## config.mk

```make
export PLATFORM = asap7
export DESIGN_NAME = param_microprocessor
export DESIGN_NICKNAME = d
export VERILOG_FILES = /design/src/rtl/pmp_pkg.sv /design/src/rtl/pmp_prog_mem.sv /design/src/rtl/param_microprocessor.sv
export SDC_FILE = /design/constraint.sdc
export NUM_CORES = 1
export LEC_CHECK = 0
export BUFFER_PORTS_ARGS = -buffer_cell BUFx2_ASAP7_75t_R
export CORE_UTILIZATION = 60
export CORNER = TC
export DETAILED_ROUTE_END_ITERATION = 6
export PLACE_DENSITY = 0.87
export SYNTH_ARGS = -nofsm -noshare
export SYNTH_HDL_FRONTEND = slang
export SYNTH_HIERARCHICAL = 1
export SYNTH_MINIMUM_KEEP_SIZE = 0
export SYNTH_SLANG_ARGS = --single-unit
```

## constraint.sdc

```tcl
# times in ps, capacitances in fF
create_clock -name clk_i -period 920 [get_ports clk_i]
set_input_delay 230 -clock clk_i [delete_from_list [all_inputs] [get_ports clk_i]]
set_output_delay 230 -clock clk_i [all_outputs]
set_load 1 [all_outputs]
```

## src/rtl/pmp_pkg.sv

```systemverilog
// Shared definitions for the parameterised accumulator microprocessor:
// opcode values, FSM state encoding and the instruction-width helper.
package pmp_pkg;

  typedef enum logic [1:0] {
    ST_HALT  = 2'd0,
    ST_FETCH = 2'd1,
    ST_EXEC  = 2'd2
  } state_e;

  localparam logic [2:0] OP_NOP  = 3'b000;
  localparam logic [2:0] OP_IN   = 3'b001;
  localparam logic [2:0] OP_OUT  = 3'b010;
  localparam logic [2:0] OP_DEC  = 3'b011;
  localparam logic [2:0] OP_JNZ  = 3'b100;
  localparam logic [2:0] OP_JZ   = 3'b101;
  localparam logic [2:0] OP_INC  = 3'b110;
  localparam logic [2:0] OP_HALT = 3'b111;

  // Instruction word is a 3-bit opcode followed by an AW-bit jump target.
  function automatic int pmp_iw(input int aw);
    return aw + 3;
  endfunction

endpackage

```

## src/rtl/pmp_prog_mem.sv

```systemverilog
// Program store: 2^AW words of IW bits, synchronous write, combinational read.
// Contents are deliberately not reset so a loaded program survives rst_ni.
module pmp_prog_mem #(
  parameter int AW = 4,
  parameter int IW = 7
) (
  input  logic          clk_i,
  input  logic          we_i,
  input  logic [AW-1:0] waddr_i,
  input  logic [IW-1:0] wdata_i,
  input  logic [AW-1:0] raddr_i,
  output logic [IW-1:0] rdata_o
);

  logic [IW-1:0] mem_q [2**AW];

  always_ff @(posedge clk_i) begin
    if (we_i) begin
      mem_q[waddr_i] <= wdata_i;
    end
  end

  assign rdata_o = mem_q[raddr_i];

endmodule

```

## src/rtl/param_microprocessor.sv

```systemverilog
// Accumulator microprocessor with HALT/FETCH/EXEC control and handshaked I/O.
// Define PMP_INC_EN to make opcode 110 an increment; otherwise it acts as NOP.
module param_microprocessor
  import pmp_pkg::*;
#(
  parameter int DW = 8,
  parameter int AW = 4,
  localparam int IW = pmp_iw(AW)
) (
  input  logic          clk_i,
  input  logic          rst_ni,
  input  logic          start_i,
  input  logic [DW-1:0] in_i,
  input  logic          in_valid_i,
  output logic          in_ready_o,
  output logic [DW-1:0] out_o,
  output logic          out_valid_o,
  output logic          halt_o,
  input  logic          prog_we_i,
  input  logic [AW-1:0] prog_addr_i,
  input  logic [IW-1:0] prog_data_i
);

  state_e        state_q, state_d;
  logic [AW-1:0] pc_q, pc_d;
  logic [DW-1:0] a_q, a_d;
  logic [IW-1:0] ir_q, ir_d;
  logic [DW-1:0] out_q, out_d;
  logic          out_valid_q, out_valid_d;

  logic [IW-1:0] mem_rdata;
  logic [2:0]    opcode;
  logic [AW-1:0] operand;
  logic          mem_we;

  assign opcode  = ir_q[IW-1:AW];
  assign operand = ir_q[AW-1:0];

  // Writes are only honoured while halted so a running program cannot be altered.
  assign mem_we = prog_we_i && (state_q == ST_HALT);

  pmp_prog_mem #(
    .AW(AW),
    .IW(IW)
  ) u_prog_mem (
    .clk_i  (clk_i),
    .we_i   (mem_we),
    .waddr_i(prog_addr_i),
    .wdata_i(prog_data_i),
    .raddr_i(pc_q),
    .rdata_o(mem_rdata)
  );

  assign in_ready_o  = (state_q == ST_EXEC) && (opcode == OP_IN);
  assign halt_o      = (state_q == ST_HALT);
  assign out_o       = out_q;
  assign out_valid_o = out_valid_q;

  always_ff @(posedge clk_i or negedge rst_ni) begin
    if (!rst_ni) begin
      state_q     <= ST_HALT;
      pc_q        <= '0;
      a_q         <= '0;
      ir_q        <= '0;
      out_q       <= '0;
      out_valid_q <= 1'b0;
    end else begin
      state_q     <= state_d;
      pc_q        <= pc_d;
      a_q         <= a_d;
      ir_q        <= ir_d;
      out_q       <= out_d;
      out_valid_q <= out_valid_d;
    end
  end

  always_comb begin
    state_d     = state_q;
    pc_d        = pc_q;
    a_d         = a_q;
    ir_d        = ir_q;
    out_d       = out_q;
    out_valid_d = 1'b0;
    case (state_q)
      ST_HALT: begin
        if (start_i) begin
          state_d = ST_FETCH;
          pc_d    = '0;
        end
      end
      ST_FETCH: begin
        ir_d    = mem_rdata;
        pc_d    = pc_q + AW'(1);
        state_d = ST_EXEC;
      end
      ST_EXEC: begin
        state_d = ST_FETCH;
        // Jumps overwrite the PC that FETCH already advanced.
        case (opcode)
          OP_IN: begin
            if (in_valid_i) begin
              a_d = in_i;
            end else begin
              state_d = ST_EXEC;
            end
          end
          OP_OUT: begin
            out_d       = a_q;
            out_valid_d = 1'b1;
          end
          OP_DEC: a_d = a_q - DW'(1);
          OP_JNZ: begin
            if (a_q != '0) pc_d = operand;
          end
          OP_JZ: begin
            if (a_q == '0) pc_d = operand;
          end
`ifdef PMP_INC_EN
          OP_INC: a_d = a_q + DW'(1);
`else
`endif
          OP_HALT: state_d = ST_HALT;
          default: ;
        endcase
      end
      default: state_d = ST_HALT;
    endcase
  end

endmodule

```

==> results of run 1 <==
[registers in the layout (all words and copies together), names as in the netlist]
register	count
a_q	8
out_o	8
u_prog_mem/mem_q	112
state_q	2
out_valid_o	1
pc_q	4
ir_q	7
[through the flow]
stage / util / hold slack [ps] / cells / cell area (um^2) / power, uW
2_1_floorplan: - / 55.3 / 814 / 107 / 787
3_3_place_gp: 0.610 / 57.9 / 887 / 105 / 809
3_5_place_dp: 0.610 / 58.5 / 887 / 105 / 818
4_1_cts: 0.650 / 59.2 / 918 / 111 / 1030
5_1_grt: 0.650 / 60.1 / 918 / 111 / 1070
6_report: 0.650 / 60.2 / 918 / 111 / 1040
[how the worst max path moves through the flow]
stage / slack, ps / from / endpoint
final: 388 / state_q[0] / in_ready_o
after global routing: 377 / state_q[0] / in_ready_o
after global placement: 435 / pc_q[0] / ir_q[1]
after floorplan: 487 / prog_we_i / u_prog_mem/mem_q[0][3]
after CTS: 388 / state_q[0] / in_ready_o
after detailed placement: 427 / pc_q[0] / ir_q[1]
[logic make-up (layout without fill, tap and decap cells)]
| logic type | after synthesis | after routing | share of synthesized area |
|---|---|---|---|
| simple gates | 261 | 261 | 0.233 |
| compound gates | 236 | 236 | 0.240 |
| other cells | 1 | 30 | 0.000415 |
| buf+inv | 145 | 153 | 0.110 |
| flops | 142 | 142 | 0.417 |
[worst max-delay path: stages, from the launching register on]
cell and delay (ps):
DFFASRHQNx1 102, INVx8 20, OR4x2 54, NOR2x1 17, BUFx2 22
[area by class of cell]
type                       instances  area share
multi-input combinational        497       0.448
timing repair buffer              35      0.0230
tie                               30      0.0118
tap                               96      0.0251
clock buffer                      25      0.0534
sequential                       142       0.395
inverter                          87      0.0366
clock inverter                     6     0.00707
[metal layers]
layer,track usage,routed length [um]
M2,0.233,698
M3,0.212,974
M4,0.0356,228
M5,0.0211,35
M6,0,0
M7,0,0
[cells in the final DEF, fill, tap and decap left out, types with 6 or more instances in the layout]
cell type,count
AND2x2,7
AND2x4,7
AND3x1,14
AO21x1,45
BUFx10,17
BUFx2,35
DFFASRHQNx1,30
DFFHQNx1,112
INVx1,81
NAND2x1,155
NOR2x1,33
OA211x2,58
OA21x2,103
OA33x2,14
OR3x1,12
OR4x2,6
OR5x1,7
TIEHIx1,30
[report_power, final]
group	switching (uW)	internal, uW
combinational	171	227
clock	77.3	141
sequential	78.0	343
==> impl_metrics.env, run 1 <==
export IMPL_clk_pin_slew_worst_paths_ps=16
export IMPL_period_needed_ps=532
export IMPL_fin_nets=834
export IMPL_yosysSeqAreaShare=0.417
export IMPL_cts_max_level=4
export IMPL_viasPerCell=7.51
export IMPL_finalSetupTns_ps=0
export IMPL_synth_area_top_cells="DFFHQNx1 31%, NAND2x1 13%, DFFASRHQNx1 11%, OA21x2 10%, OA211x2 6.4%"
export IMPL_grt_max_degree=58
export IMPL_first_pass_iters=4
export IMPL_clk_latency_ps=84
export IMPL_yosysUniqueCellTypes=38
export IMPL_numClockSinks=142
export IMPL_tightest_slew_ps=196
export IMPL_post_cts_setup_buffer_count=0
export IMPL_root_buffer="BUFx4"
export IMPL_report_final_slew_viol_count=0
export IMPL_core_um2=171
export IMPL_cp_data_arrival_time_ps=302
export IMPL_grt_pass1_wl_mm=3.06
export IMPL_wl_per_cell_um=2.11
export IMPL_seqCellArea_um2=44.0
export IMPL_drt_iter0_drc=218
export IMPL_cp_max_fo=10
export IMPL_die_w_um=15.3
export IMPL_ios=35
export IMPL_powerDensity_nw_per_um2=9320
export IMPL_r2r_end="ir_q[1]"
export IMPL_yosys_warnings=33
export IMPL_vdd_ir_drop_max_mv=2.35
export IMPL_routed_wl_mm=1.94
export IMPL_critPathCaptureType="output port"
export IMPL_worst_r2r_path_depth=7
export IMPL_finalHoldViolCount=0
export IMPL_syn_avg_cell_area_um2=0.134
export IMPL_start_util=0.615
export IMPL_die_area_um2=233
export IMPL_fp_dieH_um=15.3
export IMPL_slew_headroom=0.387
export IMPL_rsz0062_at_grt="no"
export IMPL_drc_errors=0
export IMPL_grt_pass1_vias=6281
export IMPL_drv_cap=0
export IMPL_numCtsBuffers=17
export IMPL_synthesis_area_um2=106
export IMPL_cts_max_path_buffers=2
export IMPL_syn_inst=785
export IMPL_power_leakage_uw=0.0901
export IMPL_cts_resized=0
export IMPL_synth_top_cell_by_area="DFFHQNx1"
export IMPL_grt_overflow_total=0
export IMPL_r2r_start="pc_q[0]"
export IMPL_hold_start="pc_q[3]"
export IMPL_io_buffer_count=34
export IMPL_gp_congestion=0.625
export IMPL_critical_path_required_ps=690
export IMPL_rows=48
export IMPL_setup_viol=0
export IMPL_grtUsageTotal=0.103
export IMPL_num_vias=6891
export IMPL_holdBufCountCts=0
export IMPL_hpwl_mm=1.25
export IMPL_path_class="flop to output port"
export IMPL_setup_slack_ps=388
export IMPL_fmax_mhz=1880
export IMPL_synth_common_cells="155 x NAND2x1, 112 x DFFHQNx1, 103 x OA21x2"
export IMPL_status="completed"
export IMPL_synthFlopType="DFFHQNx1"
export IMPL_ant_nets=0
export IMPL_holdCritPathClass="flop to flop"
export IMPL_synth_seq_cells=142
export IMPL_cts_tree="done"
export IMPL_yosysMostFrequentCell="NAND2x1"
export IMPL_multiInputGateArea_um2=49.9
export IMPL_min_to="pc_q[3]"
export IMPL_place_ws_ps=427
export IMPL_synthArstFlopShare=0.211
export IMPL_holdPathStages=1
export IMPL_drive_gt1_frac=0.341
export IMPL_num_antenna_cells=0
export IMPL_start_kind="flop"
export IMPL_rrSetupSlack_ps=412
export IMPL_fillers=784
export IMPL_synth_top_area_frac=0.310
export IMPL_area_growth_pct=5.58
export IMPL_min_period_over_period=0.579
export IMPL_skew_ps=5.27
Note: power is estimated with default switching activity, not from simulation.
==> run 2, diff against run 1 <==
==> constraint.sdc (replaced) <==
# times in ps, capacitances in fF
create_clock -name clk_i -period 500 [get_ports clk_i]
set_input_delay 125 -clock clk_i [delete_from_list [all_inputs] [get_ports clk_i]]
set_output_delay 125 -clock clk_i [all_outputs]
set_load 1 [all_outputs]
==> run 2 against run 1 <==
Against the previous run: utilization barely moved; total power rose by 81%; design area barely moved; clock power rose by 70%; non-clock buffer count rose by 3; register-to-register slack got worse by 300 ps; sequential share of layout area barely moved; clock skew rose by 0.077 ps; worst setup slack got worse by 320 ps; global-route usage barely moved.
==> impl_metrics.env, run 2 (synthesis gave the netlist of run 1 again) <==
export IMPL_status="completed"
export IMPL_critical_path_required_ps=375
export IMPL_setup_viol=0
export IMPL_r2r_start="pc_q[1]"
export IMPL_cts_max_path_buffers=2
export IMPL_powerDensity_nw_per_um2=16900
export IMPL_fin_total_pwr_uw=1880
export IMPL_grt_pass1_vias=6363
export IMPL_largest_register="u_prog_mem/mem_q"
export IMPL_rrSetupSlack_ps=115
export IMPL_rsz0062_at_grt="no"
export IMPL_drv_cap=0
export IMPL_power_leakage_uw=0.0898
export IMPL_holdBufCountCts=0
export IMPL_rows=48
export IMPL_grt_pass1_wl_mm=3.07
export IMPL_cp_max_fo=10
export IMPL_min_period_over_period=0.856
export IMPL_tightest_slew_ps=167
export IMPL_grtUsageTotal=0.103
export IMPL_root_buffer="BUFx4"
export IMPL_post_route_util=0.650
export IMPL_holdWs_ps=59.0
export IMPL_skew_ps=5.34
export IMPL_gp_congestion=0.613
export IMPL_largest_reg_flops=112
export IMPL_area_growth_pct=5.64
export IMPL_io_buffer_count=34
export IMPL_numClockSinks=142
export IMPL_num_antenna_cells=0
export IMPL_wl_per_cell_um=2.07
export IMPL_slew_headroom=0.479
export IMPL_viasPerCell=7.40
export IMPL_drc_errors=0
export IMPL_num_vias=6826
export IMPL_cts_tree="done"
export IMPL_r2r_end="ir_q[1]"
export IMPL_finalSetupTns_ps=0
export IMPL_critPathCaptureType="output port"
export IMPL_ant_nets=0
export IMPL_report_final_slew_viol_count=0
export IMPL_clk_latency_ps=85
export IMPL_core_um2=171
export IMPL_holdCritPathClass="primary input to async pin"
export IMPL_clk_pin_slew_worst_paths_ps=16
export IMPL_seqCellArea_um2=44.0
export IMPL_first_pass_iters=4
export IMPL_start_kind="flop"
export IMPL_vdd_ir_drop_max_mv=4.49
export IMPL_die_area_um2=233
export IMPL_die_w_um=15.3
export IMPL_finalHoldViolCount=0
export IMPL_cp_data_arrival_time_ps=303
export IMPL_grt_overflow_total=0
export IMPL_final_cell_mix="155 x NAND2x1, 112 x DFFHQNx1, 103 x OA21x2, 81 x INVx1, 58 x OA211x2"
export IMPL_period_needed_ps=428
export IMPL_final_common_cell="NAND2x1"
export IMPL_routed_wl_mm=1.91
export IMPL_start_util=0.615
export IMPL_fillers=816
export IMPL_fmax_mhz=2340
export IMPL_path_class="flop to output port"
export IMPL_cts_max_level=4
export IMPL_fp_dieH_um=15.3
export IMPL_ios=35
export IMPL_fin_nets=837
export IMPL_worst_r2r_path_depth=8
export IMPL_drive_gt1_frac=0.344
export IMPL_numCtsBuffers=17
export IMPL_multiInputGateArea_um2=49.9
export IMPL_hpwl_mm=1.29
export IMPL_drt_iter0_drc=205
export IMPL_grt_max_degree=43
export IMPL_post_cts_setup_buffer_count=0
export IMPL_cts_resized=0
[run 2: changes by cell type in the layout (fill, tap and decap cells not counted), moves of 2 or more]
cell and delta:
BUFx6f +2, INVx6 +3, BUFx4f +2, BUFx24 -2
[run 2: worst max path at each step]
stage / slack [ps] / to / from / depth (start not counted)
after floorplan: 172 / u_prog_mem/mem_q[0][3] / prog_we_i / 7
after global placement: 123 / u_prog_mem/mem_q[0][0] / prog_we_i / 6
after detailed placement: 119 / u_prog_mem/mem_q[1][3] / prog_we_i / 6
after CTS: 74 / in_ready_o / state_q[0] / 4
after global routing: 60 / in_ready_o / state_q[0] / 4
final: 72 / in_ready_o / state_q[0] / 4
[run 2: cell type report]
type,instances,share of cell area
multi-input combinational,497,0.447
sequential,142,0.395
clock buffer,23,0.0451
inverter,87,0.0366
timing repair buffer,38,0.0264
tap,96,0.0251
clock inverter,9,0.0124
tie,30,0.0118
[run 2: per-stage QoR]
step                std cells  setup slack (ps)  instance area [um^2]
global placement          890               123                   105
global route              922              60.1                   111
CTS                       922              73.6                   111
floorplan                 814               172                   107
detailed placement        890               119                   105
finish                    922              71.9                   111
[run 2: power by group]
group	switching (uW)	leakage [uW]	internal, uW
Clock	150	0.00887	223
Sequential	144	0.0304	632
Combinational	313	0.0505	420
[run 2: metal layers]
metal,vias up,global-route usage,wire length [um]
M3,457,0.210,952
M7,-,0,0
M4,39,0.0333,214
M1,2675,-,-
M5,0,0.0236,41
M2,3655,0.236,701
M6,0,0,0
[run 2: worst max-delay path, stage by stage (launching register included)]
cell and delay [ps]:
DFFASRHQNx1 102, INVx8 20, OR4x2 55, NOR2x1 17
BUFx2 22
==> run 3, diff against run 2 <==
--- a/config.mk
+++ b/config.mk
@@ -12,6 +12,4 @@
 export PLACE_DENSITY = 0.87
 export SYNTH_ARGS = -nofsm -noshare
 export SYNTH_HDL_FRONTEND = slang
-export SYNTH_HIERARCHICAL = 1
-export SYNTH_MINIMUM_KEEP_SIZE = 0
 export SYNTH_SLANG_ARGS = --single-unit
==> run 3 against run 2 <==
Against the previous run: die area fell by 6.6%; sequential cell count did not move; synthesized cell count fell by 11%; synthesized area fell by 7.6%; utilization rose by 2.2 points; sequential share of layout area rose by 2.1 points; design area fell by 5.0%; register-to-register slack improved by 23 ps; clock power fell by 5.9%; first-iteration DRC count fell by 2.0%; final cell count fell by 8.6%; maximum frequency fell by 4.8%.
==> impl_metrics.env, run 3 <==
export IMPL_cts_max_path_buffers=2
export IMPL_skew_ps=5.52
export IMPL_first_pass_iters=4
export IMPL_fillers=713
export IMPL_cts_tree="done"
export IMPL_core_um2=158
export IMPL_yosys_warnings=1
export IMPL_final_cell_mix="112 x DFFHQNx1, 87 x NAND2x1, 87 x OA21x2, 81 x AO21x1, 45 x NOR2x1"
export IMPL_routed_wl_mm=1.98
export IMPL_yosysMostFrequentCell="DFFHQNx1"
export IMPL_wl_per_cell_um=2.35
export IMPL_drc_errors=0
export IMPL_grtUsageTotal=0.114
export IMPL_grt_pass1_wl_mm=3.08
export IMPL_critPathTopFamily="flip-flops"
export IMPL_dpl_instance_area_um2=100
export IMPL_numClockSinks=142
export IMPL_power_leakage_uw=0.0833
export IMPL_cp_max_fo=14
export IMPL_grt_pass1_vias=6117
export IMPL_area_growth_pct=8.62
export IMPL_clk_pin_slew_worst_paths_ps=16
export IMPL_synthArstFlopShare=0.211
export IMPL_fin_nets=762
export IMPL_period_needed_ps=450
export IMPL_hpwl_mm=1.37
export IMPL_cts_max_level=4
export IMPL_num_antenna_cells=0
export IMPL_r2r_start="pc_q[1]"
export IMPL_status="completed"
export IMPL_start_kind="flop"
export IMPL_cp_data_arrival_time_ps=325
export IMPL_path_cells="INVx1 -> AND4x1 -> AND2x2 -> BUFx2"
export IMPL_finalHoldViolCount=0
export IMPL_drt_iter0_drc=201
export IMPL_multiInputGateArea_um2=47.7
export IMPL_cts_resized=0
export IMPL_path_class="flop to output port"
export IMPL_grt_max_degree=31
export IMPL_rsz0062_at_grt="no"
export IMPL_holdCritPathClass="primary input to async pin"
export IMPL_gp_congestion=0.637
export IMPL_worst_r2r_path_depth=5
export IMPL_tightest_slew_ps=143
export IMPL_synth_seq_cells=142
export IMPL_fp_dieH_um=14.7
export IMPL_largest_reg_flops=112
export IMPL_holdBufCountCts=0
export IMPL_cp_num_buf_inv=2
export IMPL_slowest_stage="DFFASRHQNx1"
export IMPL_critPathCaptureType="output port"
export IMPL_rows=46
export IMPL_post_cts_setup_buffer_count=0
export IMPL_viasPerCell=7.84
export IMPL_synthesis_area_um2=97.5
export IMPL_die_area_um2=217
export IMPL_drive_gt1_frac=0.316
export IMPL_syn_inst=699
export IMPL_grt_overflow_total=0
export IMPL_min_period_over_period=0.899
export IMPL_setup_viol=0
export IMPL_seqCellArea_um2=44.0
export IMPL_yosysSeqAreaShare=0.452
export IMPL_drv_cap=0
export IMPL_synth_common_cells="112 x DFFHQNx1, 87 x NAND2x1, 87 x OA21x2"
export IMPL_yosysUniqueCellTypes=41
export IMPL_root_buffer="BUFx4"
export IMPL_clk_latency_ps=85
export IMPL_largest_register="u_prog_mem.mem_q"
export IMPL_ant_nets=0
export IMPL_rrSetupSlack_ps=138
export IMPL_synth_top_cell_by_area="DFFHQNx1"
export IMPL_num_vias=6606
export IMPL_synthFlopType="DFFHQNx1"
export IMPL_io_buffer_count=34
export IMPL_die_w_um=14.7
export IMPL_powerDensity_nw_per_um2=16600
export IMPL_syn_avg_cell_area_um2=0.139
export IMPL_vdd_ir_drop_max_mv=4.67
export IMPL_critical_path_required_ps=375
export IMPL_final_area_um2=106
export IMPL_start_util=0.618
export IMPL_final_common_cell="DFFHQNx1"
export IMPL_fmax_mhz=2220
export IMPL_synth_area_top_cells="DFFHQNx1 34%, DFFASRHQNx1 12%, OA21x2 9.1%, NAND2x1 7.8%, AO21x1 7.3%"
export IMPL_ios=35
export IMPL_r2r_end="ir_q[0]"
export IMPL_finalSetupTns_ps=0
export IMPL_synth_top_area_frac=0.335
export IMPL_report_final_slew_viol_count=0
export IMPL_numCtsBuffers=17
export IMPL_slew_headroom=0.552
export IMPL_cp_slowest_stage_delay_ps=105
run 3: worst reg2reg max path, stage by stage (launching register included):
cell and delay (ps):
DFFASRHQNx1 105, INVx1 73, AND2x2 60, AO222x2 51
OA211x2 34, AOI211x1 17
run 3: kinds of logic (layout without fill, tap and decap cells):
kind of cell	Yosys count	in the layout	synth area share
AO/OA/AOI/OAI	247	247	0.278
buffers and inverters	84	107	0.0580
flip-flops	142	142	0.452
other	1	30	0.000449
AND/OR/NAND/NOR	225	225	0.212
run 3: worst max path at each step:
stage / cells after the start / to / from / slack (ps)
after floorplan: 7 / u_prog_mem.mem_q[6][4] / prog_addr_i[0] / 189
after global placement: 4 / in_ready_o / state_q[1] / 148
after CTS: 4 / in_ready_o / state_q[1] / 51
after detailed placement: 4 / in_ready_o / state_q[1] / 142
after global routing: 4 / in_ready_o / state_q[1] / 39
final: 4 / in_ready_o / state_q[1] / 50
run 3: through the flow:
step / utilization / cells / worst slack [ps] / hold slack (ps) / power [uW]
final: 0.672 / 843 / 50.4 / 58.3 / 1760
after floorplan: - / 728 / 189 / 62.4 / 1330
after global placement: 0.636 / 811 / 148 / 64.1 / 1390
after detailed placement: 0.636 / 811 / 142 / 64.9 / 1400
after CTS: 0.672 / 843 / 51.4 / 63.2 / 1750
after global routing: 0.672 / 843 / 38.7 / 60.3 / 1800
run 3: report_power, final:
group	internal (uW)	total, uW	switching [uW]
Clock	210	351	141
Sequential	630	772	142
Combinational	360	633	273
Total	1200	1760	557
run 3: final cells by class:
class / count / area share
Inverter: 37 / 0.0154
Timing Repair Buffer: 38 / 0.0267
Clock buffer: 23 / 0.0453
Clock inverter: 9 / 0.00799
Sequential cell: 142 / 0.416
Multi-Input combinational cell: 472 / 0.451
Tie cell: 30 / 0.0124
Tap cell: 92 / 0.0253
run 3: metal layers:
metal,track usage,up-vias,wire [um]
M4,0.0380,57,254
M2,0.253,3553,677
M3,0.231,494,987
M5,0.0342,0,63
M7,0,-,0
M6,0,0,0
M1,-,2502,-
